--- config.mk ---
export PLATFORM = asap7
export DESIGN_NAME = cpu_sequencer
export DESIGN_NICKNAME = d
export VERILOG_FILES = /design/src/rtl/cpu_sequencer.sv
export SDC_FILE = /design/constraint.sdc
export NUM_CORES = 1
export LEC_CHECK = 0
export BUFFER_PORTS_ARGS = -buffer_cell BUFx2_ASAP7_75t_R
export CAP_MARGIN = 30
export CORE_MARGIN = 1
export CORE_UTILIZATION = 44
export CORNER = WC
export CTS_CLUSTER_DIAMETER = 30
export DETAILED_ROUTE_END_ITERATION = 10
export HOLD_SLACK_MARGIN = 3.0
export PLACE_DENSITY = 0.68
export SETUP_SLACK_MARGIN = 5.0
export SYNTH_ARGS = -nofsm -noshare
export SYNTH_HDL_FRONTEND = slang
export SYNTH_SLANG_ARGS = --single-unit
--- constraint.sdc ---
# times in ps, capacitances in fF
create_clock -name clk -period 560 [get_ports clk]
set_input_delay 84 -clock clk [delete_from_list [all_inputs] [get_ports clk]]
set_output_delay 84 -clock clk [all_outputs]
set_load 2 [all_outputs]
--- src/rtl/cpu_sequencer.sv ---
// Multi-cycle control sequencer: fetch (F0-F2) then per-opcode execute steps (T3-T7) driving datapath strobes.
// Memory steps wait on mem_ready with an optional timeout into FAULT; halts only at instruction boundaries.
module cpu_sequencer #(
  parameter int DATA_W      = 32,
  parameter int OPC_W       = 5,
  parameter int ALU_W       = 4,
  parameter int MEM_TIMEOUT = 15
) (
  input  logic              clk,
  input  logic              reset,
  input  logic [DATA_W-1:0] ir,
  input  logic              con_ff,
  input  logic              mem_ready,
  input  logic              stop,
  input  logic              resume,
  output logic              gra, grb, grc,
  output logic              rin, rout, baout, cout,
  output logic              pcin, pcout, irin, marin, mdrin, mdrout,
  output logic              yin, zin, zlowout, zhighout, hiin, loin, hiout, loout,
  output logic              inportout, outportin, conin,
  output logic              mem_read, mem_write,
  output logic [ALU_W-1:0]  alu_sel,
  output logic              run,
  output logic              fault,
  output logic              retire
);

  typedef enum logic [3:0] {
    S_RST, S_F0, S_F1, S_F2, S_T3, S_T4, S_T5, S_T6, S_T7, S_HALT, S_FAULT
  } state_t;

  localparam int CNT_W = (MEM_TIMEOUT > 0) ? $clog2(MEM_TIMEOUT + 1) : 1;
  localparam logic [CNT_W-1:0] CNT_MAX = CNT_W'(MEM_TIMEOUT);

  localparam logic [3:0] ALU_ADD = 4'd1,  ALU_SUB = 4'd2,  ALU_MUL = 4'd3,  ALU_INC = 4'd4;
  localparam logic [3:0] ALU_DIV = 4'd5,  ALU_AND = 4'd6,  ALU_OR  = 4'd7,  ALU_NEG = 4'd8;
  localparam logic [3:0] ALU_NOT = 4'd10, ALU_SHL = 4'd12, ALU_SHR = 4'd13, ALU_ROL = 4'd14;
  localparam logic [3:0] ALU_ROR = 4'd15;

  localparam logic [OPC_W-1:0] OP_HALT = OPC_W'(26);

  state_t             state_q, state_d;
  logic [OPC_W-1:0]   opc_q, opc_d;
  logic [CNT_W-1:0]   cnt_q, cnt_d;
  logic [OPC_W-1:0]   ir_opc;
  logic               unused_ir_bits;

  logic is_ld, is_ldi, is_st, is_ralu, is_ialu, is_muldiv, is_negnot, is_br;
  logic is_jr, is_jal, is_in, is_out, is_mfhi, is_mflo, is_nop, is_halt;
  logic [3:0] op_alu;
  logic last_step, wait_step;

  assign ir_opc         = ir[DATA_W-1 -: OPC_W];
  assign unused_ir_bits = ^ir[DATA_W-OPC_W-1:0];

  // Opcode class and ALU function of the instruction latched when leaving F2.
  always_comb begin
    {is_ld, is_ldi, is_st, is_ralu, is_ialu, is_muldiv, is_negnot, is_br} = '0;
    {is_jr, is_jal, is_in, is_out, is_mfhi, is_mflo, is_nop, is_halt}     = '0;
    op_alu = 4'd0;
    case (opc_q)
      OPC_W'(0):  is_ld  = 1'b1;
      OPC_W'(1):  is_ldi = 1'b1;
      OPC_W'(2):  is_st  = 1'b1;
      OPC_W'(3):  begin is_ralu = 1'b1;   op_alu = ALU_ADD; end
      OPC_W'(4):  begin is_ralu = 1'b1;   op_alu = ALU_SUB; end
      OPC_W'(5):  begin is_ralu = 1'b1;   op_alu = ALU_SHR; end
      OPC_W'(6):  begin is_ralu = 1'b1;   op_alu = ALU_SHL; end
      OPC_W'(7):  begin is_ralu = 1'b1;   op_alu = ALU_ROR; end
      OPC_W'(8):  begin is_ralu = 1'b1;   op_alu = ALU_ROL; end
      OPC_W'(9):  begin is_ralu = 1'b1;   op_alu = ALU_AND; end
      OPC_W'(10): begin is_ralu = 1'b1;   op_alu = ALU_OR;  end
      OPC_W'(11): begin is_ialu = 1'b1;   op_alu = ALU_ADD; end
      OPC_W'(12): begin is_ialu = 1'b1;   op_alu = ALU_AND; end
      OPC_W'(13): begin is_ialu = 1'b1;   op_alu = ALU_OR;  end
      OPC_W'(14): begin is_muldiv = 1'b1; op_alu = ALU_MUL; end
      OPC_W'(15): begin is_muldiv = 1'b1; op_alu = ALU_DIV; end
      OPC_W'(16): begin is_negnot = 1'b1; op_alu = ALU_NEG; end
      OPC_W'(17): begin is_negnot = 1'b1; op_alu = ALU_NOT; end
      OPC_W'(18): is_br   = 1'b1;
      OPC_W'(19): is_jr   = 1'b1;
      OPC_W'(20): is_jal  = 1'b1;
      OPC_W'(21): is_in   = 1'b1;
      OPC_W'(22): is_out  = 1'b1;
      OPC_W'(23): is_mfhi = 1'b1;
      OPC_W'(24): is_mflo = 1'b1;
      OPC_W'(25): is_nop  = 1'b1;
      OPC_W'(26): is_halt = 1'b1;
      default:    ;
    endcase
  end

  always_comb begin
    last_step = ((state_q == S_T3) && (is_jr || is_in || is_out || is_mfhi || is_mflo || is_nop || is_halt))
             || ((state_q == S_T4) && (is_negnot || is_jal))
             || ((state_q == S_T5) && (is_ldi || is_ralu || is_ialu))
             || ((state_q == S_T6) && (is_muldiv || is_br))
             || ((state_q == S_T7) && (is_ld || is_st));
    wait_step = (state_q == S_F1) || ((state_q == S_T6) && is_ld) || ((state_q == S_T7) && is_st);
  end

  always_comb begin
    state_d = state_q;
    opc_d   = opc_q;
    cnt_d   = '0;
    case (state_q)
      S_RST:   state_d = stop ? S_HALT : S_F0;
      S_F0:    state_d = S_F1;
      S_F2: begin
        opc_d   = ir_opc;
        state_d = (ir_opc <= OP_HALT) ? S_T3 : S_FAULT;
      end
      S_HALT:  if (resume && !stop) state_d = S_F0;
      S_FAULT: state_d = S_FAULT;
      default: begin
        if (wait_step && !mem_ready) begin
          if ((MEM_TIMEOUT != 0) && (cnt_q == CNT_MAX)) state_d = S_FAULT;
          else cnt_d = cnt_q + CNT_W'(1);
        end else if (last_step) begin
          state_d = (is_halt || stop) ? S_HALT : S_F0;
        end else begin
          case (state_q)
            S_F1:    state_d = S_F2;
            S_T3:    state_d = S_T4;
            S_T4:    state_d = S_T5;
            S_T5:    state_d = S_T6;
            S_T6:    state_d = S_T7;
            default: state_d = S_FAULT;
          endcase
        end
      end
    endcase
  end

  always_ff @(posedge clk or posedge reset) begin
    if (reset) begin
      state_q <= S_RST;
      opc_q   <= '0;
      cnt_q   <= '0;
    end else begin
      state_q <= state_d;
      opc_q   <= opc_d;
      cnt_q   <= cnt_d;
    end
  end

  // A store retires in the cycle its write completes, keeping retire a single pulse.
  assign retire = last_step && (!wait_step || mem_ready);

  always_comb begin
    {gra, grb, grc, rin, rout, baout, cout}              = '0;
    {pcin, pcout, irin, marin, mdrin, mdrout}            = '0;
    {yin, zin, zlowout, zhighout, hiin, loin, hiout, loout} = '0;
    {inportout, outportin, conin, mem_read, mem_write}   = '0;
    alu_sel = '0;
    run     = 1'b1;
    fault   = 1'b0;
    case (state_q)
      S_F0: begin pcout = 1'b1; marin = 1'b1; zin = 1'b1; alu_sel = ALU_W'(ALU_INC); end
      S_F1: begin zlowout = 1'b1; pcin = 1'b1; mdrin = 1'b1; mem_read = 1'b1; end
      S_F2: begin mdrout = 1'b1; irin = 1'b1; end
      S_T3: begin
        if (is_ld || is_ldi || is_st) begin grb = 1'b1; baout = 1'b1; yin = 1'b1; end
        if (is_ralu || is_ialu)       begin grb = 1'b1; rout = 1'b1; yin = 1'b1; end
        if (is_muldiv)                begin gra = 1'b1; rout = 1'b1; yin = 1'b1; end
        if (is_negnot) begin grb = 1'b1; rout = 1'b1; zin = 1'b1; alu_sel = ALU_W'(op_alu); end
        if (is_br)     begin gra = 1'b1; rout = 1'b1; conin = 1'b1; end
        if (is_jr)     begin gra = 1'b1; rout = 1'b1; pcin = 1'b1; end
        if (is_jal)    begin grb = 1'b1; rin = 1'b1; pcout = 1'b1; end
        if (is_in)     begin gra = 1'b1; rin = 1'b1; inportout = 1'b1; end
        if (is_out)    begin gra = 1'b1; rout = 1'b1; outportin = 1'b1; end
        if (is_mfhi)   begin gra = 1'b1; rin = 1'b1; hiout = 1'b1; end
        if (is_mflo)   begin gra = 1'b1; rin = 1'b1; loout = 1'b1; end
      end
      S_T4: begin
        if (is_ld || is_ldi || is_st) begin cout = 1'b1; zin = 1'b1; alu_sel = ALU_W'(ALU_ADD); end
        if (is_ralu)   begin grc = 1'b1; rout = 1'b1; zin = 1'b1; alu_sel = ALU_W'(op_alu); end
        if (is_ialu)   begin cout = 1'b1; zin = 1'b1; alu_sel = ALU_W'(op_alu); end
        if (is_muldiv) begin grb = 1'b1; rout = 1'b1; zin = 1'b1; alu_sel = ALU_W'(op_alu); end
        if (is_negnot) begin zlowout = 1'b1; gra = 1'b1; rin = 1'b1; end
        if (is_br)     begin pcout = 1'b1; yin = 1'b1; end
        if (is_jal)    begin gra = 1'b1; rout = 1'b1; pcin = 1'b1; end
      end
      S_T5: begin
        if (is_ld || is_st)               begin zlowout = 1'b1; marin = 1'b1; end
        if (is_ldi || is_ralu || is_ialu) begin zlowout = 1'b1; gra = 1'b1; rin = 1'b1; end
        if (is_muldiv) begin zlowout = 1'b1; loin = 1'b1; end
        if (is_br)     begin cout = 1'b1; zin = 1'b1; alu_sel = ALU_W'(ALU_ADD); end
      end
      S_T6: begin
        if (is_ld)     begin mem_read = 1'b1; mdrin = 1'b1; end
        if (is_st)     begin gra = 1'b1; rout = 1'b1; mdrin = 1'b1; end
        if (is_muldiv) begin zhighout = 1'b1; hiin = 1'b1; end
        if (is_br)     begin zlowout = 1'b1; pcin = con_ff; end
      end
      S_T7: begin
        if (is_ld) begin mdrout = 1'b1; gra = 1'b1; rin = 1'b1; end
        if (is_st) mem_write = 1'b1;
      end
      S_HALT:  run = 1'b0;
      S_FAULT: begin run = 1'b0; fault = 1'b1; end
      default: ;
    endcase
  end

endmodule

==> impl_metrics.env, run 1 <==
export IMPL_status="complete, no violations"
export IMPL_setup_ws_ps=3.78
export IMPL_cts_root_buf="BUFx2"
export IMPL_placed_cells=338
export IMPL_peakVddDrop_uv=1960
export IMPL_first_global_vias=2216
export IMPL_cp_common_cell="OR3x1"
export IMPL_drv_cap=0
export IMPL_cts_buffer_depth=2
export IMPL_powerDensity_nw_per_um2=8150
export IMPL_max_clock_freq_mhz=1800
export IMPL_tns_ps=0
export IMPL_start_kind="register"
export IMPL_wl_microns=626
export IMPL_netlist_cell_type_count=34
export IMPL_numCtsBuffers=3
export IMPL_route_m4_wl_microns=77
export IMPL_drive_above_1_share=0.476
export IMPL_ctsHoldBuffers=0
export IMPL_grt_start_max_net_pins=23
export IMPL_htree_levels=1
export IMPL_synth_seq_cells=13
export IMPL_arrival_ps=472
export IMPL_setup_viol_count_final=0
export IMPL_grt_pass1_wl_microns=982
export IMPL_start_util=0.463
export IMPL_p_int_uw=144
export IMPL_rsz0062_at_grt="yes"
export IMPL_tightest_slew_ps=164
export IMPL_p_seq_frac=0.137
export IMPL_drt_iter0_drc=34
export IMPL_grt_overflow_total=0
export IMPL_std_cell_rows=27
export IMPL_crit_fanout=11
export IMPL_viasPerCell=6.77
export IMPL_p_sw_uw=125
export IMPL_crit_family="simple AND/OR/NAND/NOR gates"
export IMPL_slew_headroom=0.489
export IMPL_antenna_cells=0
export IMPL_vias=2443
export IMPL_n_fill_cell=333
export IMPL_leakagePower_uw=0.443
export IMPL_first_pass_iters=4
export IMPL_yosys_area_top_type="DFFASRHQNx1"
export IMPL_synth_top_area_frac=0.193
export IMPL_cts_tree="built"
export IMPL_fp_coreArea_sq_um=55.1
export IMPL_wl_m3_microns=296
export IMPL_pre_cts_ws_ps=31.5
export IMPL_place_detailed_hpwl_microns=470
export IMPL_yosysMostFrequentCell="AO21x1"
export IMPL_period_share=0.993
export IMPL_wl_m2_microns=236
export IMPL_ios=71
export IMPL_die_width_microns=9.62
export IMPL_ff2ff_setup_slack_ps=80
export IMPL_synth_common_cells="AO21x1 (27), AND2x2 (24), OR3x1 (21)"
export IMPL_min_path_type="primary input to asynchronous set/reset pin"
export IMPL_seq_area_frac_synth=0.193
export IMPL_maxSlewViolCount=0
export IMPL_syn_to_final_growth_pct=29.4
export IMPL_power_switching_share=0.464
export IMPL_multi_input_area_sq_um=18.3
export IMPL_min_period_ps=556
export IMPL_synth_cells=232
export IMPL_ys_flop_type="DFFASRHQNx1"
export IMPL_clk_latency_ps=60
export IMPL_avgRoutedWirePerCell_microns=1.73
export IMPL_instances_no_fill=361
export IMPL_seq_area_sq_um=4.93
export IMPL_required_ps=476
export IMPL_finClkSkew_ps=4.67
export IMPL_io_buffers=43
export IMPL_highest_layer="M5"
export IMPL_avgSynthCellArea_sq_um=0.110
export IMPL_end_kind="output pin"
export IMPL_cpMaxStageDelayCell="DFFASRHQNx1"
export IMPL_async_flop_share=1.00
export IMPL_drtAntennaViolNets=0
export IMPL_path_clk_slew_ps=35
export IMPL_synth_warnings=1
export IMPL_nets=346
export IMPL_path_buf_inv=2
export IMPL_die_area_sq_um=92.5
export IMPL_final_hold_viol_count=0
export IMPL_drcViolationCount=0
export IMPL_crit_chain="BUFx6f -> NAND2x1 -> OR3x1 -> OA21x2 -> OA211x2 -> NOR2x1 -> OR3x1 -> BUFx2"
export IMPL_crit_type="register to output pin"
export IMPL_utilization=0.599
export IMPL_grt_total_usage=0.0814
export IMPL_fin_hold_ws_ps=57.4
export IMPL_die_y_microns=9.62
export IMPL_place_gp_congestion=0.574
export IMPL_slowest_delay_ps=123
export IMPL_clock_sinks=13
export IMPL_comb_power_share=0.818
export IMPL_synth_area_sq_um=25.5
export IMPL_yosys_top_cells_area="DFFASRHQNx1 (19%), AO21x1 (9.3%), AND2x2 (8.2%)"
export IMPL_pwr_share_clk=0.045
==> metal layers <==
layer  track usage  up-vias
M1               -      973
M2           0.196     1274
M3           0.161      169
M4          0.0187       27
M5          0.0176        0
M6               0        0
M7               0        -
==> power groups by stage <==
stage,combinational [uW],clock (uW),sequential (uW)
after detailed placement,183,0,43.0
after floorplan,167,0,38.0
after global placement,182,0,42.9
after global routing,230,13.0,37.3
final,220,12.1,36.9
after CTS,211,12.3,36.2
==> through the flow <==
step / cell area, sq um / power, uW
finish: 33.0 / 269
global route: 33.0 / 280
CTS: 32.3 / 259
detailed placement: 30.4 / 226
global placement: 30.4 / 225
floorplan: 26.1 / 205
==> kinds of logic (layout without fill, tap and decap cells) <==
kind of cell	after synthesis	in the layout	synth area share
AOI/OAI and AO/OA	72	72	0.307
adders and majority gates	1	1	0.00514
other	1	13	0.00171
DFF	13	13	0.193
and+or+nand+nor	104	104	0.374
xor gates and xnor gates	3	3	0.0188
buffers and inverters	38	101	0.101
==> repair_timing <==
item                                    4_1_cts  5_1_grt
endpoints found under the setup margin       10        7
cloned                                        0        1
setup buffers                                14        4
pin swaps                                     5        5
resized for setup                            13       11
==> sequential cells by signal, summed over array words and instances (netlist names) <==
name / count
opc_q: 5
cnt_q: 4
state_q: 4
==> cell usage in the layout (no fill, tap or decap), types with 2 or more instances in the layout <==
cell | synthesis | routed
AOI211x1 | 3 | 3
OA21x2 | 15 | 15
INVx1 | 17 | 13
OAI21x1 | 4 | 4
AOI21x1 | 4 | 4
AND2x4 | 0 | 4
INVx2 | 0 | 4
AO221x1 | 2 | 2
AND4x1 | 7 | 5
AND2x2 | 24 | 20
BUFx2 | 14 | 68
OA211x2 | 3 | 3
OAI22x1 | 2 | 2
OR2x2 | 5 | 5
AND5x1 | 3 | 3
AO21x1 | 27 | 27
AND4x2 | 0 | 2
BUFx3 | 2 | 8
AND3x1 | 15 | 14
AO22x1 | 7 | 7
TIEHIx1 | 1 | 13
NOR2x1 | 12 | 12
AO32x1 | 3 | 3
NAND2x2 | 1 | 2
XOR2x2 | 2 | 2
DFFASRHQNx1 | 13 | 13
BUFx6f | 3 | 5
OR4x1 | 8 | 8
NAND2x1 | 7 | 6
OR3x1 | 21 | 21
==> final cells by class <==
type                    count  share of cell area
inverters                  18              0.0265
tie cells                  13              0.0172
multi-input cells         180               0.555
repair buffers             79               0.196
flip-flops and latches     13               0.149
well taps                  54              0.0477
clock buffers               4             0.00883
==> path summary, 6_finish.rpt <==
| path | start | endpoint | depth (start not counted) |
|---|---|---|---|
| min in group clk | mem_ready | cnt_q[2] | 3 |
| worst min register to register | cnt_q[3] | cnt_q[3] | 2 |
| worst max-delay path | opc_q[1] | gra | 8 |
| worst min-delay path | reset | cnt_q[0] | 2 |
| worst max register to register | state_q[2] | state_q[3] | 7 |
| max in group asynchronous | reset | opc_q[3] | 2 |
(Power assumes the default switching activity.)
==> inputs of run 2 (changes only) <==
Settings changed: MAX_ROUTING_LAYER set to M5.
==> run 2 against run 1 <==
Net effect:
- non-clock buffer count rose by 14
- design area rose by 2.9%
- sequential power rose by 2%
- worst hold slack got worse by 1.0 ps
- cell count rose by 3.9%
- sequential cell count did not move
- sequential share of layout area fell by 0.42 points
- largest power group unchanged
- combinational power barely moved
- largest cell class unchanged
- global-route usage rose by 2.5 points
- first-iteration DRC count rose by 38%
- clock skew rose by 0.55 ps
- via count rose by 2.6%
- critical path type unchanged
==> impl_metrics.env, run 2 (synthesis results as in run 1) <==
export IMPL_status="complete, no violations"
export IMPL_setup_ws_ps=11.1
export IMPL_min_period_ps=549
export IMPL_clk_latency_ps=60
export IMPL_required_ps=476
export IMPL_viasPerCell=6.68
export IMPL_powerDensity_nw_per_um2=8030
export IMPL_die_area_sq_um=92.5
export IMPL_peakVddDrop_uv=1760
export IMPL_drv_cap=0
export IMPL_nets=360
export IMPL_slew_headroom=0.494
export IMPL_ios=71
export IMPL_place_gp_congestion=0.610
export IMPL_numCtsBuffers=3
export IMPL_drive_above_1_share=0.498
export IMPL_final_hold_viol_count=0
export IMPL_path_clk_slew_ps=35
export IMPL_syn_to_final_growth_pct=33.2
export IMPL_start_util=0.463
export IMPL_ctsHoldBuffers=0
export IMPL_avgRoutedWirePerCell_microns=1.68
export IMPL_tns_ps=0
export IMPL_crit_fanout=4
export IMPL_utilization=0.617
export IMPL_rsz0062_at_grt="yes"
export IMPL_die_y_microns=9.62
export IMPL_cts_root_buf="BUFx2"
export IMPL_grt_pass1_wl_microns=986
export IMPL_ff2ff_setup_slack_ps=78
export IMPL_multi_input_area_sq_um=18.4
export IMPL_fp_coreArea_sq_um=55.1
export IMPL_rr_endpoint="state_q[3]"
export IMPL_maxSlewViolCount=0
export IMPL_period_share=0.980
export IMPL_std_cell_rows=27
export IMPL_r2r_start="opc_q[2]"
export IMPL_drtAntennaViolNets=0
export IMPL_largestRegisters="opc_q: 5 flops, cnt_q: 4 flops, state_q: 4 flops"
export IMPL_n_fill_cell=313
export IMPL_min_path_type="primary input to asynchronous set/reset pin"
export IMPL_max_clock_freq_mhz=1820
export IMPL_leakagePower_uw=0.464
export IMPL_arrival_ps=465
export IMPL_htree_levels=1
export IMPL_setup_viol_count_final=0
export IMPL_fin_hold_ws_ps=56.4
export IMPL_first_global_vias=2195
export IMPL_final_common_cell="BUFx2"
export IMPL_largest_reg_flops=5
export IMPL_wl_microns=631
export IMPL_finClkSkew_ps=5.21
export IMPL_start_kind="register"
export IMPL_drt_iter0_drc=47
export IMPL_tightest_slew_ps=162
export IMPL_crit_type="register to output pin"
export IMPL_grt_start_max_net_pins=23
export IMPL_grt_overflow_total=0
export IMPL_grt_total_usage=0.107
export IMPL_seq_area_sq_um=4.93
export IMPL_cts_buffer_depth=2
export IMPL_cts_tree="built"
export IMPL_clock_sinks=13
export IMPL_layout_common_cells="BUFx2 (80), AO21x1 (27), OR3x1 (21), AND2x2 (21), OA21x2 (15)"
export IMPL_antenna_cells=0
export IMPL_top_register="opc_q"
export IMPL_die_width_microns=9.62
export IMPL_vias=2506
export IMPL_first_pass_iters=4
export IMPL_r2r_cells=7
export IMPL_drcViolationCount=0
export IMPL_pre_cts_ws_ps=30.3
export IMPL_end_kind="output pin"
export IMPL_place_detailed_hpwl_microns=466
export IMPL_io_buffers=43
## run 2: power by group
group          internal (uW)  switching, uW  leakage (uW)
clock                   5.63           6.38       0.00377
sequential              30.7           7.07        0.0300
combinational            110            113         0.430
## run 2: worst max-delay path, cell delays in order, from the launching register on
cell         delay, ps
DFFASRHQNx1        111
BUFx3               45
AND2x4              30
AND3x1              32
AND3x4              47
AND3x1              29
AO21x1              34
OR3x1               45
BUFx3               31
## run 2: area by class of cell
| type | count | share of cell area |
|---|---|---|
| clock buffer | 4 | 0.00858 |
| timing repair buffer | 93 | 0.217 |
| tap | 54 | 0.0463 |
| tie | 13 | 0.0167 |
| multi-input combinational | 180 | 0.540 |
| inverter | 18 | 0.0262 |
| sequential | 13 | 0.145 |
## run 2: metrics by stage
stage | power [uW] | cell area (sq um) | std cells
after floorplan | 205 | 26.1 | 244
after global placement | 227 | 30.5 | 339
after detailed placement | 228 | 30.5 | 339
after CTS | 258 | 32.5 | 360
after global routing | 284 | 34.0 | 375
final | 273 | 34.0 | 375
## run 2: how the worst max path moves through the flow
stage,from,to,cells after the start
final,state_q[1],grb,8
after global routing,opc_q[2],retire,8
after CTS,opc_q[2],retire,8
after detailed placement,opc_q[2],grb,8
after global placement,opc_q[2],grb,8
after floorplan,opc_q[3],rout,6
## run 2: metal layers
| layer | global-route usage | wire length [microns] | vias up |
|---|---|---|---|
| M6 | - | 0 | 0 |
| M1 | - | - | 1001 |
| M2 | 0.209 | 246 | 1287 |
| M4 | 0.0137 | 76 | 22 |
| M3 | 0.157 | 293 | 196 |
| M5 | 0.0172 | 14 | 0 |
| M7 | - | 0 | - |
## run 2: repair_timing
item / CTS / global route
pin swaps: 7 / 9
cloned: 0 / 1
setup endpoints to repair: 10 / 7
gates resized for setup: 12 / 14
setup buffers: 17 / 14
